--- src/rtl/display_decoder.sv ---
// Recovers minutes/seconds from an active-low multiplexed 7-segment scan bus.
// Optional DISP_DEC_SYNC_EN adds a two-flop synchronizer ahead of the sample stage.
module display_decoder #(
  parameter int unsigned SETTLE_CYCLES = 4,
  parameter int unsigned BLANK_TIMEOUT = 50000
) (
  input  logic       clk,
  input  logic       rst_n,
  input  logic [6:0] seg,
  input  logic [3:0] an,
  output logic [5:0] minutes,
  output logic [5:0] seconds,
  output logic       frame_valid,
  output logic       seg_error,
  output logic       blanked
);

  localparam int          BW          = $clog2(BLANK_TIMEOUT + 1);
  localparam int unsigned SETTLE_M1   = SETTLE_CYCLES - 1;
  localparam logic [7:0]  SETTLE_MAX  = SETTLE_CYCLES[7:0];
  localparam logic [7:0]  SETTLE_LAST = SETTLE_M1[7:0];
  localparam logic [BW-1:0] BLANK_MAX = BLANK_TIMEOUT[BW-1:0];
  localparam logic [10:0] SCAN_IDLE   = 11'h7FF;

  logic [10:0] pin_scan;
  logic [10:0] scan_in;

  assign pin_scan = {an, seg};

`ifdef DISP_DEC_SYNC_EN
  logic [10:0] sync1_q, sync1_d;
  logic [10:0] sync2_q, sync2_d;

  assign sync1_d = pin_scan;
  assign sync2_d = sync1_q;

  always_ff @(posedge clk or negedge rst_n) begin
    if (!rst_n) begin
      sync1_q <= SCAN_IDLE;
      sync2_q <= SCAN_IDLE;
    end else begin
      sync1_q <= sync1_d;
      sync2_q <= sync2_d;
    end
  end

  assign scan_in = sync2_q;
`else
  assign scan_in = pin_scan;
`endif

  // Returns {valid, digit} for an active-low {g..a} pattern.
  function automatic logic [4:0] seg_decode(input logic [6:0] s);
    logic [4:0] r;
    case (s)
      7'b1000000: r = {1'b1, 4'd0};
      7'b1111001: r = {1'b1, 4'd1};
      7'b0100100: r = {1'b1, 4'd2};
      7'b0110000: r = {1'b1, 4'd3};
      7'b0011001: r = {1'b1, 4'd4};
      7'b0010010: r = {1'b1, 4'd5};
      7'b0000010: r = {1'b1, 4'd6};
      7'b1111000: r = {1'b1, 4'd7};
      7'b0000000: r = {1'b1, 4'd8};
      7'b0010000: r = {1'b1, 4'd9};
      default:    r = {1'b0, 4'd0};
    endcase
    return r;
  endfunction

  logic [10:0]     scan_q, scan_d;
  logic [7:0]      settle_cnt_q, settle_cnt_d;
  logic [BW-1:0]   blank_cnt_q, blank_cnt_d;
  logic [3:0]      mask_q, mask_d;
  logic [3:0][3:0] digit_q, digit_d;
  logic            eval_q, eval_d;
  logic [5:0]      minutes_q, minutes_d;
  logic [5:0]      seconds_q, seconds_d;
  logic            frame_valid_q, frame_valid_d;
  logic            seg_error_q, seg_error_d;
  logic            blanked_q, blanked_d;

  logic       stable;
  logic       capture;
  logic       one_hot;
  logic       all_off;
  logic [1:0] slot;
  logic [4:0] dec;

  always_comb begin
    scan_d        = scan_in;
    settle_cnt_d  = settle_cnt_q;
    blank_cnt_d   = blank_cnt_q;
    mask_d        = mask_q;
    digit_d       = digit_q;
    eval_d        = 1'b0;
    minutes_d     = minutes_q;
    seconds_d     = seconds_q;
    frame_valid_d = 1'b0;
    seg_error_d   = 1'b0;
    blanked_d     = blanked_q;
    one_hot       = 1'b0;
    all_off       = 1'b0;
    slot          = 2'd0;
    dec           = seg_decode(scan_q[6:0]);

    // Stability compares the value entering S with the value already held.
    stable = (scan_in == scan_q);
    if (!stable) begin
      settle_cnt_d = 8'd0;
    end else if (settle_cnt_q != SETTLE_MAX) begin
      settle_cnt_d = settle_cnt_q + 8'd1;
    end
    capture = stable && (settle_cnt_q == SETTLE_LAST);

    if (scan_q[10:7] == 4'hF) begin
      if (blank_cnt_q != BLANK_MAX) begin
        blank_cnt_d = blank_cnt_q + BW'(1);
      end
    end else begin
      blank_cnt_d = '0;
    end

    case (scan_q[10:7])
      4'b1110: begin one_hot = 1'b1; slot = 2'd0; end
      4'b1101: begin one_hot = 1'b1; slot = 2'd1; end
      4'b1011: begin one_hot = 1'b1; slot = 2'd2; end
      4'b0111: begin one_hot = 1'b1; slot = 2'd3; end
      4'b1111: all_off = 1'b1;
      default: ;
    endcase

    if (eval_q) begin
      mask_d = 4'h0;
      if ((digit_q[3] <= 4'd5) && (digit_q[1] <= 4'd5)) begin
        minutes_d     = 6'(digit_q[3]) * 6'd10 + 6'(digit_q[2]);
        seconds_d     = 6'(digit_q[1]) * 6'd10 + 6'(digit_q[0]);
        frame_valid_d = 1'b1;
      end else begin
        seg_error_d = 1'b1;
      end
    end else if (capture) begin
      if (one_hot) begin
        if (dec[4]) begin
          digit_d[slot] = dec[3:0];
          mask_d[slot]  = 1'b1;
          blanked_d     = 1'b0;
          eval_d        = (mask_d == 4'hF);
        end else begin
          mask_d[slot] = 1'b0;
          seg_error_d  = 1'b1;
        end
      end else if (!all_off) begin
        seg_error_d = 1'b1;
      end
    end

    // A long blank discards any partially collected frame.
    if (blank_cnt_d == BLANK_MAX) begin
      blanked_d = 1'b1;
      mask_d    = 4'h0;
    end
  end

  always_ff @(posedge clk or negedge rst_n) begin
    if (!rst_n) begin
      scan_q        <= SCAN_IDLE;
      settle_cnt_q  <= 8'd0;
      blank_cnt_q   <= '0;
      mask_q        <= 4'h0;
      digit_q       <= '0;
      eval_q        <= 1'b0;
      minutes_q     <= 6'd0;
      seconds_q     <= 6'd0;
      frame_valid_q <= 1'b0;
      seg_error_q   <= 1'b0;
      blanked_q     <= 1'b0;
    end else begin
      scan_q        <= scan_d;
      settle_cnt_q  <= settle_cnt_d;
      blank_cnt_q   <= blank_cnt_d;
      mask_q        <= mask_d;
      digit_q       <= digit_d;
      eval_q        <= eval_d;
      minutes_q     <= minutes_d;
      seconds_q     <= seconds_d;
      frame_valid_q <= frame_valid_d;
      seg_error_q   <= seg_error_d;
      blanked_q     <= blanked_d;
    end
  end

  assign minutes     = minutes_q;
  assign seconds     = seconds_q;
  assign frame_valid = frame_valid_q;
  assign seg_error   = seg_error_q;
  assign blanked     = blanked_q;

endmodule
--- config.mk ---
export PLATFORM = asap7
export DESIGN_NAME = display_decoder
export DESIGN_NICKNAME = d
export VERILOG_FILES = /design/src/rtl/display_decoder.sv
export SDC_FILE = /design/constraint.sdc
export NUM_CORES = 1
export LEC_CHECK = 0
export BUFFER_PORTS_ARGS = -buffer_cell BUFx2_ASAP7_75t_R
export CORE_AREA = 1 1 11.6 11.8
export CORNER = BC
export CTS_CLUSTER_SIZE = 16
export DETAILED_ROUTE_END_ITERATION = 8
export DIE_AREA = 0 0 12.6 12.8
export PLACE_DENSITY_LB_ADDON = 0.2
export RECOVER_POWER = 25
export SETUP_SLACK_MARGIN = 5.0
export SLEW_MARGIN = 10
export SYNTH_ARGS = -nofsm -noshare
export SYNTH_HDL_FRONTEND = slang
export SYNTH_SLANG_ARGS = --single-unit
--- constraint.sdc ---
# times in ps, capacitances in fF
create_clock -name clk -period 260 [get_ports clk]
set_input_delay 52 -clock clk [delete_from_list [all_inputs] [get_ports clk]]
set_output_delay 52 -clock clk [all_outputs]
set_load 5 [all_outputs]
--- asap7_excerpts/config.mk ---
# From asap7/config.mk (excerpt)
# The design's config.mk overrides what is set with ?=.
export DONT_USE_CELLS          = *x1p*_ASAP7* *xp*_ASAP7*
export DONT_USE_CELLS          += SDF* ICG*
export IO_PLACER_H             ?= M4
export IO_PLACER_V             ?= M5
export PLACE_DENSITY ?= 0.60
export MIN_ROUTING_LAYER       ?= M2
export MIN_CLK_ROUTING_LAYER   ?= M4
export MAX_ROUTING_LAYER       ?= M7
--- asap7_excerpts/tech.lef ---
# From asap7/lef/asap7_tech_1x_201209.lef (excerpt)
LAYER M1
  TYPE ROUTING ;
  DIRECTION VERTICAL ;
  PITCH 0.036 ;
  WIDTH 0.018 ;
END M1
LAYER M2
  TYPE ROUTING ;
  DIRECTION HORIZONTAL ;
  WIDTH 0.018 ;
  PITCH 0.045 0.036 ;
END M2
LAYER M3
  TYPE ROUTING ;
  DIRECTION VERTICAL ;
  PITCH 0.036 ;
  WIDTH 0.018 ;
END M3
LAYER M4
  TYPE ROUTING ;
  DIRECTION HORIZONTAL ;
  PITCH 0.048 ;
  WIDTH 0.024 ;
END M4
LAYER M5
  TYPE ROUTING ;
  DIRECTION VERTICAL ;
  PITCH 0.048 ;
  WIDTH 0.024 ;
END M5
LAYER M6
  TYPE ROUTING ;
  DIRECTION HORIZONTAL ;
  PITCH 0.064 ;
  WIDTH 0.032 ;
END M6
LAYER M7
  TYPE ROUTING ;
  DIRECTION VERTICAL ;
  PITCH 0.064 ;
  WIDTH 0.032 ;
  TYPE ROUTING ;
  DIRECTION VERTICAL ;
END M7
# From asap7/lef/asap7sc7p5t_28_R_1x_220121a.lef (excerpt)
SITE asap7sc7p5t
  CLASS CORE ;
  SIZE 0.054 BY 0.270 ;
END asap7sc7p5t
--- asap7_excerpts/setRC.tcl ---
# From asap7/setRC.tcl (excerpt)
# kohm/um and fF/um, for estimates until the routed wires are extracted.
set_layer_rc -layer M2 -resistance 4.62311E-02 -capacitance 1.84542E-01
set_layer_rc -layer M3 -resistance 3.63251E-02 -capacitance 1.53955E-01
set_layer_rc -layer M4 -resistance 2.03083E-02 -capacitance 1.89434E-01
set_layer_rc -layer M5 -resistance 1.93005E-02 -capacitance 1.71593E-01
set_layer_rc -layer M6 -resistance 1.18619E-02 -capacitance 1.76146E-01
set_layer_rc -layer M7 -resistance 1.25311E-02 -capacitance 1.47030E-01
set_wire_rc -signal -resistance 3.23151E-02 -capacitance 1.73323E-01
set_wire_rc -clock -resistance 5.13971E-02 -capacitance 1.44549E-01
--- asap7_excerpts/cells.lib ---
/* Parts of the Liberty data used for synthesis and timing (excerpt, values as in the source).
   Cells: for some kinds of gate, the type with the most instances after synthesis. Some cells of
   the worst setup path after synthesis are included. Delay tables are given for some arcs of that
   path, cut to the rows and columns near its slews and loads. Where several tables fit an arc's
   edges, the slowest sets its delay; tables that set no delay on this path are left out. All files
   have the units and conditions of the first. Everything else is left out. */
/* asap7/lib/NLDM/asap7sc7p5t_INVBUF_RVT_FF_nldm_220122.lib.gz */
library (asap7sc7p5t_INVBUF_RVT_FF_nldm_211120) {
  delay_model : table_lookup;
  capacitive_load_unit (1,ff);
  leakage_power_unit : "1pW";
  time_unit : "1ps";
  voltage_unit : "1V";
  nom_temperature : 0;
  nom_voltage : 0.77;
  operating_conditions (PVT_0P77V_0C) {
    process : 1;
    temperature : 0;
    voltage : 0.77;
  }
  lu_table_template (delay_template_7x7_x1) {
    variable_1 : input_net_transition;
    variable_2 : total_output_net_capacitance;
  }
  cell (BUFx2_ASAP7_75t_R) {
    area : 0.0729;
    pin (Y) {
      direction : output;
      function : "A";
      max_capacitance : 92.16;
      timing () {
        related_pin : "A";
        timing_sense : positive_unate;
        timing_type : combinational;
        cell_fall (delay_template_7x7_x1) {
          index_1 ("10, 20");
          index_2 ("5.76, 11.52");
          values ( \
            "21.0313, 27.9712", \
            "24.1683, 31.066" \
          );
        }
      }
    }
    pin (A) {
      direction : input;
      capacitance : 0.577042;
      rise_capacitance : 0.577042;
      fall_capacitance : 0.576706;
    }
  }
  cell (INVx1_ASAP7_75t_R) {
    area : 0.04374;
    leakage_power () {
      value : 32.6162;
    }
    pin (Y) {
      direction : output;
      function : "!A";
      max_capacitance : 46.08;
    }
    pin (A) {
      direction : input;
      capacitance : 0.683716;
      rise_capacitance : 0.683678;
      fall_capacitance : 0.683716;
    }
  }
}
/* asap7/lib/NLDM/asap7sc7p5t_SIMPLE_RVT_FF_nldm_211120.lib.gz */
library (asap7sc7p5t_SIMPLE_RVT_FF_nldm_250407) {
  lu_table_template (delay_template_7x7) {
    variable_1 : input_net_transition;
    variable_2 : total_output_net_capacitance;
  }
  cell (AND3x1_ASAP7_75t_R) {
    area : 0.08748;
    cell_leakage_power : 64.4823;
    leakage_power () {
      value : 64.4823;
    }
    pin (Y) {
      direction : output;
      function : "(A * B * C)";
      max_capacitance : 46.08;
    }
    pin (A) {
      direction : input;
      capacitance : 0.653322;
      rise_capacitance : 0.652422;
      fall_capacitance : 0.653322;
    }
    pin (B) {
      direction : input;
      capacitance : 0.612447;
      rise_capacitance : 0.612447;
      fall_capacitance : 0.601276;
    }
    pin (C) {
      direction : input;
      capacitance : 0.645417;
      rise_capacitance : 0.645417;
      fall_capacitance : 0.633478;
    }
  }
  cell (FAx1_ASAP7_75t_R) {
    area : 0.20412;
    pin (CON) {
      direction : output;
      function : "(!A * !B) + (!A * !CI) + (!B * !CI)";
      max_capacitance : 46.08;
      timing () {
        related_pin : "CI";
        timing_sense : negative_unate;
        timing_type : combinational;
        when : "(!A * B)";
        cell_rise (delay_template_7x7) {
          index_1 ("10, 20");
          index_2 ("0.72, 1.44, 2.88");
          values ( \
            "14.9002, 18.8075, 26.4331", \
            "17.9819, 21.8717, 29.5052" \
          );
        }
      }
    }
    pin (SN) {
      direction : output;
      function : "(A * B * !CI) + (A * !B * CI) + (!A * B * CI) + (!A * !B * !CI)";
      max_capacitance : 46.08;
    }
    pin (A) {
      direction : input;
      capacitance : 2.04328;
      rise_capacitance : 2.04328;
      fall_capacitance : 2.0414;
    }
    pin (B) {
      direction : input;
      capacitance : 2.24198;
      rise_capacitance : 2.23871;
      fall_capacitance : 2.24198;
    }
    pin (CI) {
      direction : input;
      capacitance : 1.65129;
      rise_capacitance : 1.64904;
      fall_capacitance : 1.65129;
    }
  }
  cell (XNOR2x2_ASAP7_75t_R) {
    area : 0.16038;
    pin (Y) {
      direction : output;
      function : "(A * B) + (!A * !B)";
      max_capacitance : 92.16;
      timing () {
        related_pin : "B";
        timing_sense : negative_unate;
        timing_type : combinational;
        when : "!A";
        cell_fall (delay_template_7x7) {
          index_1 ("5, 10");
          index_2 ("1.44, 2.88");
          values ( \
            "24.56, 27.1547", \
            "25.7601, 28.3497" \
          );
        }
      }
    }
    pin (A) {
      direction : input;
      capacitance : 1.08224;
      rise_capacitance : 1.07583;
      fall_capacitance : 1.08224;
    }
    pin (B) {
      direction : input;
      capacitance : 1.01434;
      rise_capacitance : 1.01434;
      fall_capacitance : 0.918217;
    }
  }
}
/* asap7/lib/NLDM/asap7sc7p5t_SEQ_RVT_FF_nldm_220123.lib */
library (asap7sc7p5t_SEQ_RVT_FF_nldm_220123) {
  lu_table_template (delay_template_7x7) {
    variable_1 : input_net_transition;
    variable_2 : total_output_net_capacitance;
  }
  cell (DFFASRHQNx1_ASAP7_75t_R) {
    area : 0.37908;
    leakage_power () {
      value : 190.671;
    }
    pin (QN) {
      direction : output;
      function : "IQN";
      max_capacitance : 46.08;
      timing () {
        related_pin : "CLK";
        timing_sense : non_unate;
        timing_type : rising_edge;
        cell_fall (delay_template_7x7) {
          index_1 ("5, 10, 20");
          index_2 ("0.72, 1.44, 2.88");
          values ( \
            "36.5224, 40.4407, 46.7566", \
            "38.0546, 41.9779, 48.2945", \
            "40.8568, 44.7739, 51.0991" \
          );
        }
      }
    }
    pin (CLK) {
      direction : input;
      capacitance : 0.503152;
      rise_capacitance : 0.503152;
      fall_capacitance : 0.502958;
    }
    pin (D) {
      direction : input;
      capacitance : 0.623429;
      rise_capacitance : 0.623429;
      fall_capacitance : 0.620511;
    }
    pin (RESETN) {
      direction : input;
      capacitance : 0.802909;
      rise_capacitance : 0.802909;
      fall_capacitance : 0.800303;
    }
    pin (SETN) {
      direction : input;
      capacitance : 1.16446;
      rise_capacitance : 1.16211;
      fall_capacitance : 1.16446;
    }
    ff (IQN,IQNN) {
      clear : "!SETN";
      clocked_on : "CLK";
      next_state : "!D";
      preset : "!RESETN";
    }
  }
}
# Use of the excerpt's cells after synthesis
# synth_cell_usage
lib_cell	n	area_um2
DFFASRHQNx1	71	26.915
INVx1	52	2.274
AND3x1	27	2.362
BUFx2	17	1.239
XNOR2x2	10	1.604
FAx1	4	0.816
types not in the excerpt (32)	232	25.048
total	413	60.259

# Cell delays on the worst setup path before layout
# No wires, ideal clock.
# synth_path_start
path_type	reg2reg
launch_clk_at_ps	0.0
# synth_arcs
lib_cell	arc	edge_in_out	in_slew_ps	fanout	output_load_fF	arc_delay_ps
DFFASRHQNx1	CLK to QN	rise to fall	0.0	1	0.58	34.2
BUFx2	A to Y	fall to fall	13.4	7	6.35	22.8
OR2x2	A to Y	fall to fall	18.8	2	2.26	21.2
FAx1	CI to CON	fall to rise	10.4	1	0.68	14.8
INVx1	A to Y	rise to fall	32.2	1	2.24	14.7
FAx1	B to CON	fall to rise	18.2	4	2.78	29.7
XNOR2x2	A to Y	rise to fall	48.3	1	0.92	31.5
XNOR2x2	B to Y	fall to rise	8.1	1	1.01	20.5
XNOR2x2	B to Y	rise to fall	7.7	1	1.08	24.6
NAND2x1	B to Y	fall to rise	7.7	1	0.64	6.8
OA21x2	B to Y	rise to rise	16.4	1	0.62	16.8
# synth_capture
t_arrival_ps	237.6
required_ps	245.3
setup_slack_ps	7.7

==> results.cfg <==
[outcome]
status = completed

[placement]
gp_congestion = 0.5565
place_hpwl_um = 796.4
io_buffers = 27
dp_slack_ps = 14.25

[timing]
tightest_slew_ps = 86.24
setup_viol = 0
fmax_ghz = 3.999
layout_min_cycle_time_ps = 250.0
fin_ws_ps = 9.955
relSlewSlack = 0.7305
final.setup.tns_ps = 0
skew_ps = 4.463
fin_crit_sh = 0.9617
slew_viol_final = 0
finalHoldViolCount = 0
grt_setup_unrepaired = no

[flow_run]
drv_cap = 0

[routing]
wl_m3_um = 504
drt-m2-wl_um = 402
drt-total-wl_mm = 1.021
firstDrtPassIters = 3
vias = 4074
drt_iter0_markers = 68
wl_per_cell_um = 1.641
drc = 0
drtAntennaViolNets = 0
m4_length_um = 89
vias_per_cell = 6.550

[setup_path]
critical_path_class = reg2reg
worst_path_max_delay_cell = DFFASRHQNx1
worstPathRequired_ps = 294
crit_arrival_ps = 284
critPathLaunchType = register
path_buf_inv = 0
crit_family = simple AND/OR/NAND/NOR gates
path_cells = AND3x1 > AND5x1 > OR3x2 > OR3x1 > AND4x1 > OA21x2
r2r_end = digit_q[10]$_DFFE_PN0P_
r2r_slack_ps = 10
reg2reg_from = scan_q[3]$_DFF_PN1_
critPathMaxFanout = 8
cp-end-kind = register
cpPeakStageDelay_ps = 66
ff2ff_path_depth = 6

[clock_tree]
clock_latency_ps = 48
clk_pin_slew_ps = 30
cts_resized = 0
cts.sinks = 71
numCtsBuffers = 9
cts.path.max_buffers = 2
cts-root-buf = BUFx2
cts_tree = built
cts-htree-levels = 3

[yosys]
seq_area_frac_synth = 0.4466
synth_flop_cell = DFFASRHQNx1
yosysMostFrequentCell = DFFASRHQNx1
yosys-top-cells-area = DFFASRHQNx1 45%, OA21x2 4.1%, AND3x1 3.9%
synth_top_area_frac = 0.4466
synthDistinctLibCells = 38
yosysWarnings = 1
ys_async_sr_fraction = 1.000
ys_seq_elements = 71
syn_avg_cell_area_um2 = 0.1459
netlist_top_cells_count = 71 x DFFASRHQNx1, 52 x INVx1, 27 x AND3x1, 27 x NAND2x1, 24 x OA21x2
syn_inst = 413
syn_area_um2 = 60.26
synth_top_area_cell = DFFASRHQNx1

[floorplan]
core_area_um2 = 110.9
die_x_um = 12.60
initial_core_util = 0.5435
rows = 39
pin_count = 28
die-area_um2 = 161.3
die_h_um = 12.80

[grt]
grt_pass1_vias = 3859
grt-ovfl-total = 0
grt_first_pass_wirelength_mm = 1.739
grt_max_degree = 36
track_usage = 0.08139

[power_and_ir_drop]
ir_worst_vdd_mv = 3.303
leakage_nw = 38.81
fin_total_pwr_mw = 0.5698
p_per_area_nw_per_um2 = 8088

[cells_and_area]
area_growth_pct = 16.91
layout-drive-gt1-share = 0.3401
n_antenna_cell = 0
nNetsFinal = 556

[hold_path]
hold_class = in2async
==> through the flow <==
stage | area (um2) | utilization | hold WS (ps) | instances
2_1_floorplan | 63.32 | - | 26.21 | 483
3_3_place_gp | 68.31 | 0.6160 | 40.73 | 595
3_5_place_dp | 68.31 | 0.6160 | 41.01 | 595
4_1_cts | 70.47 | 0.6355 | 8.350 | 622
5_1_grt | 70.45 | 0.6354 | 6.046 | 622
6_report | 70.45 | 0.6354 | 10.13 | 622
==> logic make-up (layout without fill, tap and decap cells) <==
kind of cell / Yosys count / in the layout / synth area share
other cells: 1 / 71 / 0.0007259
compound gates: 80 / 80 / 0.1481
buf+inv: 77 / 138 / 0.07283
fa+ha+maj: 7 / 7 / 0.02008
simple gates: 152 / 152 / 0.2449
flops: 71 / 71 / 0.4466
xor+xnor: 25 / 25 / 0.06678
==> flip-flops by register name, summed over array words and instances (netlist names) <==
| signal | cells |
|---|---|
| frame_valid | 1 |
| seg_error | 1 |
| mask_q | 4 |
| scan_q | 11 |
| seconds | 6 |
| eval_q | 1 |
| blanked | 1 |
| digit_q | 16 |
| minutes | 6 |
| settle_cnt_q | 8 |
| blank_cnt_q | 16 |
==> cell type report <==
class                      count  area [um2]
tie                           71       3.106
inverter                      52       2.274
clock buffer                  10      0.8311
clock inverter                 6      0.5249
tap                           78       2.274
multi-input combinational    264       28.91
fill                         604       40.43
timing repair buffer          70       5.613
sequential                    71       26.91
==> worst max-delay path by stage <==
stage	start	slack [ps]	depth (start not counted)	endpoint
floorplan	digit_q[12]$_DFFE_PN0P_	8	10	minutes[4]$_DFFE_PN0P_
global placement	an[2]	18	8	mask_q[3]$_DFFE_PN0P_
detailed placement	digit_q[9]$_DFFE_PN0P_	14	9	minutes[4]$_DFFE_PN0P_
CTS	scan_q[3]$_DFF_PN1_	11	6	digit_q[9]$_DFFE_PN0P_
global route	digit_q[1]$_DFFE_PN0P_	5	10	seconds[5]$_DFFE_PN0P_
finish	scan_q[3]$_DFF_PN1_	10	6	digit_q[10]$_DFFE_PN0P_
==> worst reg2reg max path, stage by stage, from the launching register on <==
cell	delay, ps
DFFASRHQNx1	66
AND3x1	32
AND5x1	33
OR3x2	16
OR3x1	29
AND4x1	40
OA21x2	21
==> cells in the final DEF (no fill, tap or decap), types with 2 or more instances in the layout <==
cell type and count:
DFFASRHQNx1 71, TIEHIx1 71, INVx1 52, BUFx2 48, BUFx3 30, NAND2x1 27
AND3x1 27, OA21x2 24, AND4x1 15, AO21x1 15, AND2x2 14, XOR2x2 14
OR3x1 13, OAI21x1 13, OR4x1 11, OR2x2 10, XNOR2x2 10, OA211x2 10
OR5x1 9, AOI21x1 8, NOR2x1 6, AND5x1 6, NOR3x1 5, OR3x2 4
OA22x2 4, FAx1 4, MAJx2 3, INVx3 3, INVx5 3, OR4x2 2
OA222x2 2, NAND3x1 2
==> repair_timing <==
item                                   4_1_cts  5_1_grt
hold buffers                                11        0
setup buffers                                0        0
setup endpoints to repair                    0        1
endpoints found under the hold margin       11        0
==> routing by layer <==
metal / part of all wire / global-route usage
M7: 0 / 0
M4: 0.087 / 0.01725
M2: 0.39 / 0.1918
M5: 0.024 / 0.02982
M6: 0 / 0
M3: 0.49 / 0.1613
==> power breakdown <==
group	internal, mW	switching [mW]	leakage, nW
sequential	0.255	0.00683	7.54
clock	0.0800	0.161	0.935
combinational	0.0279	0.0392	30.3
Note: power is estimated with default switching activity, not from simulation.
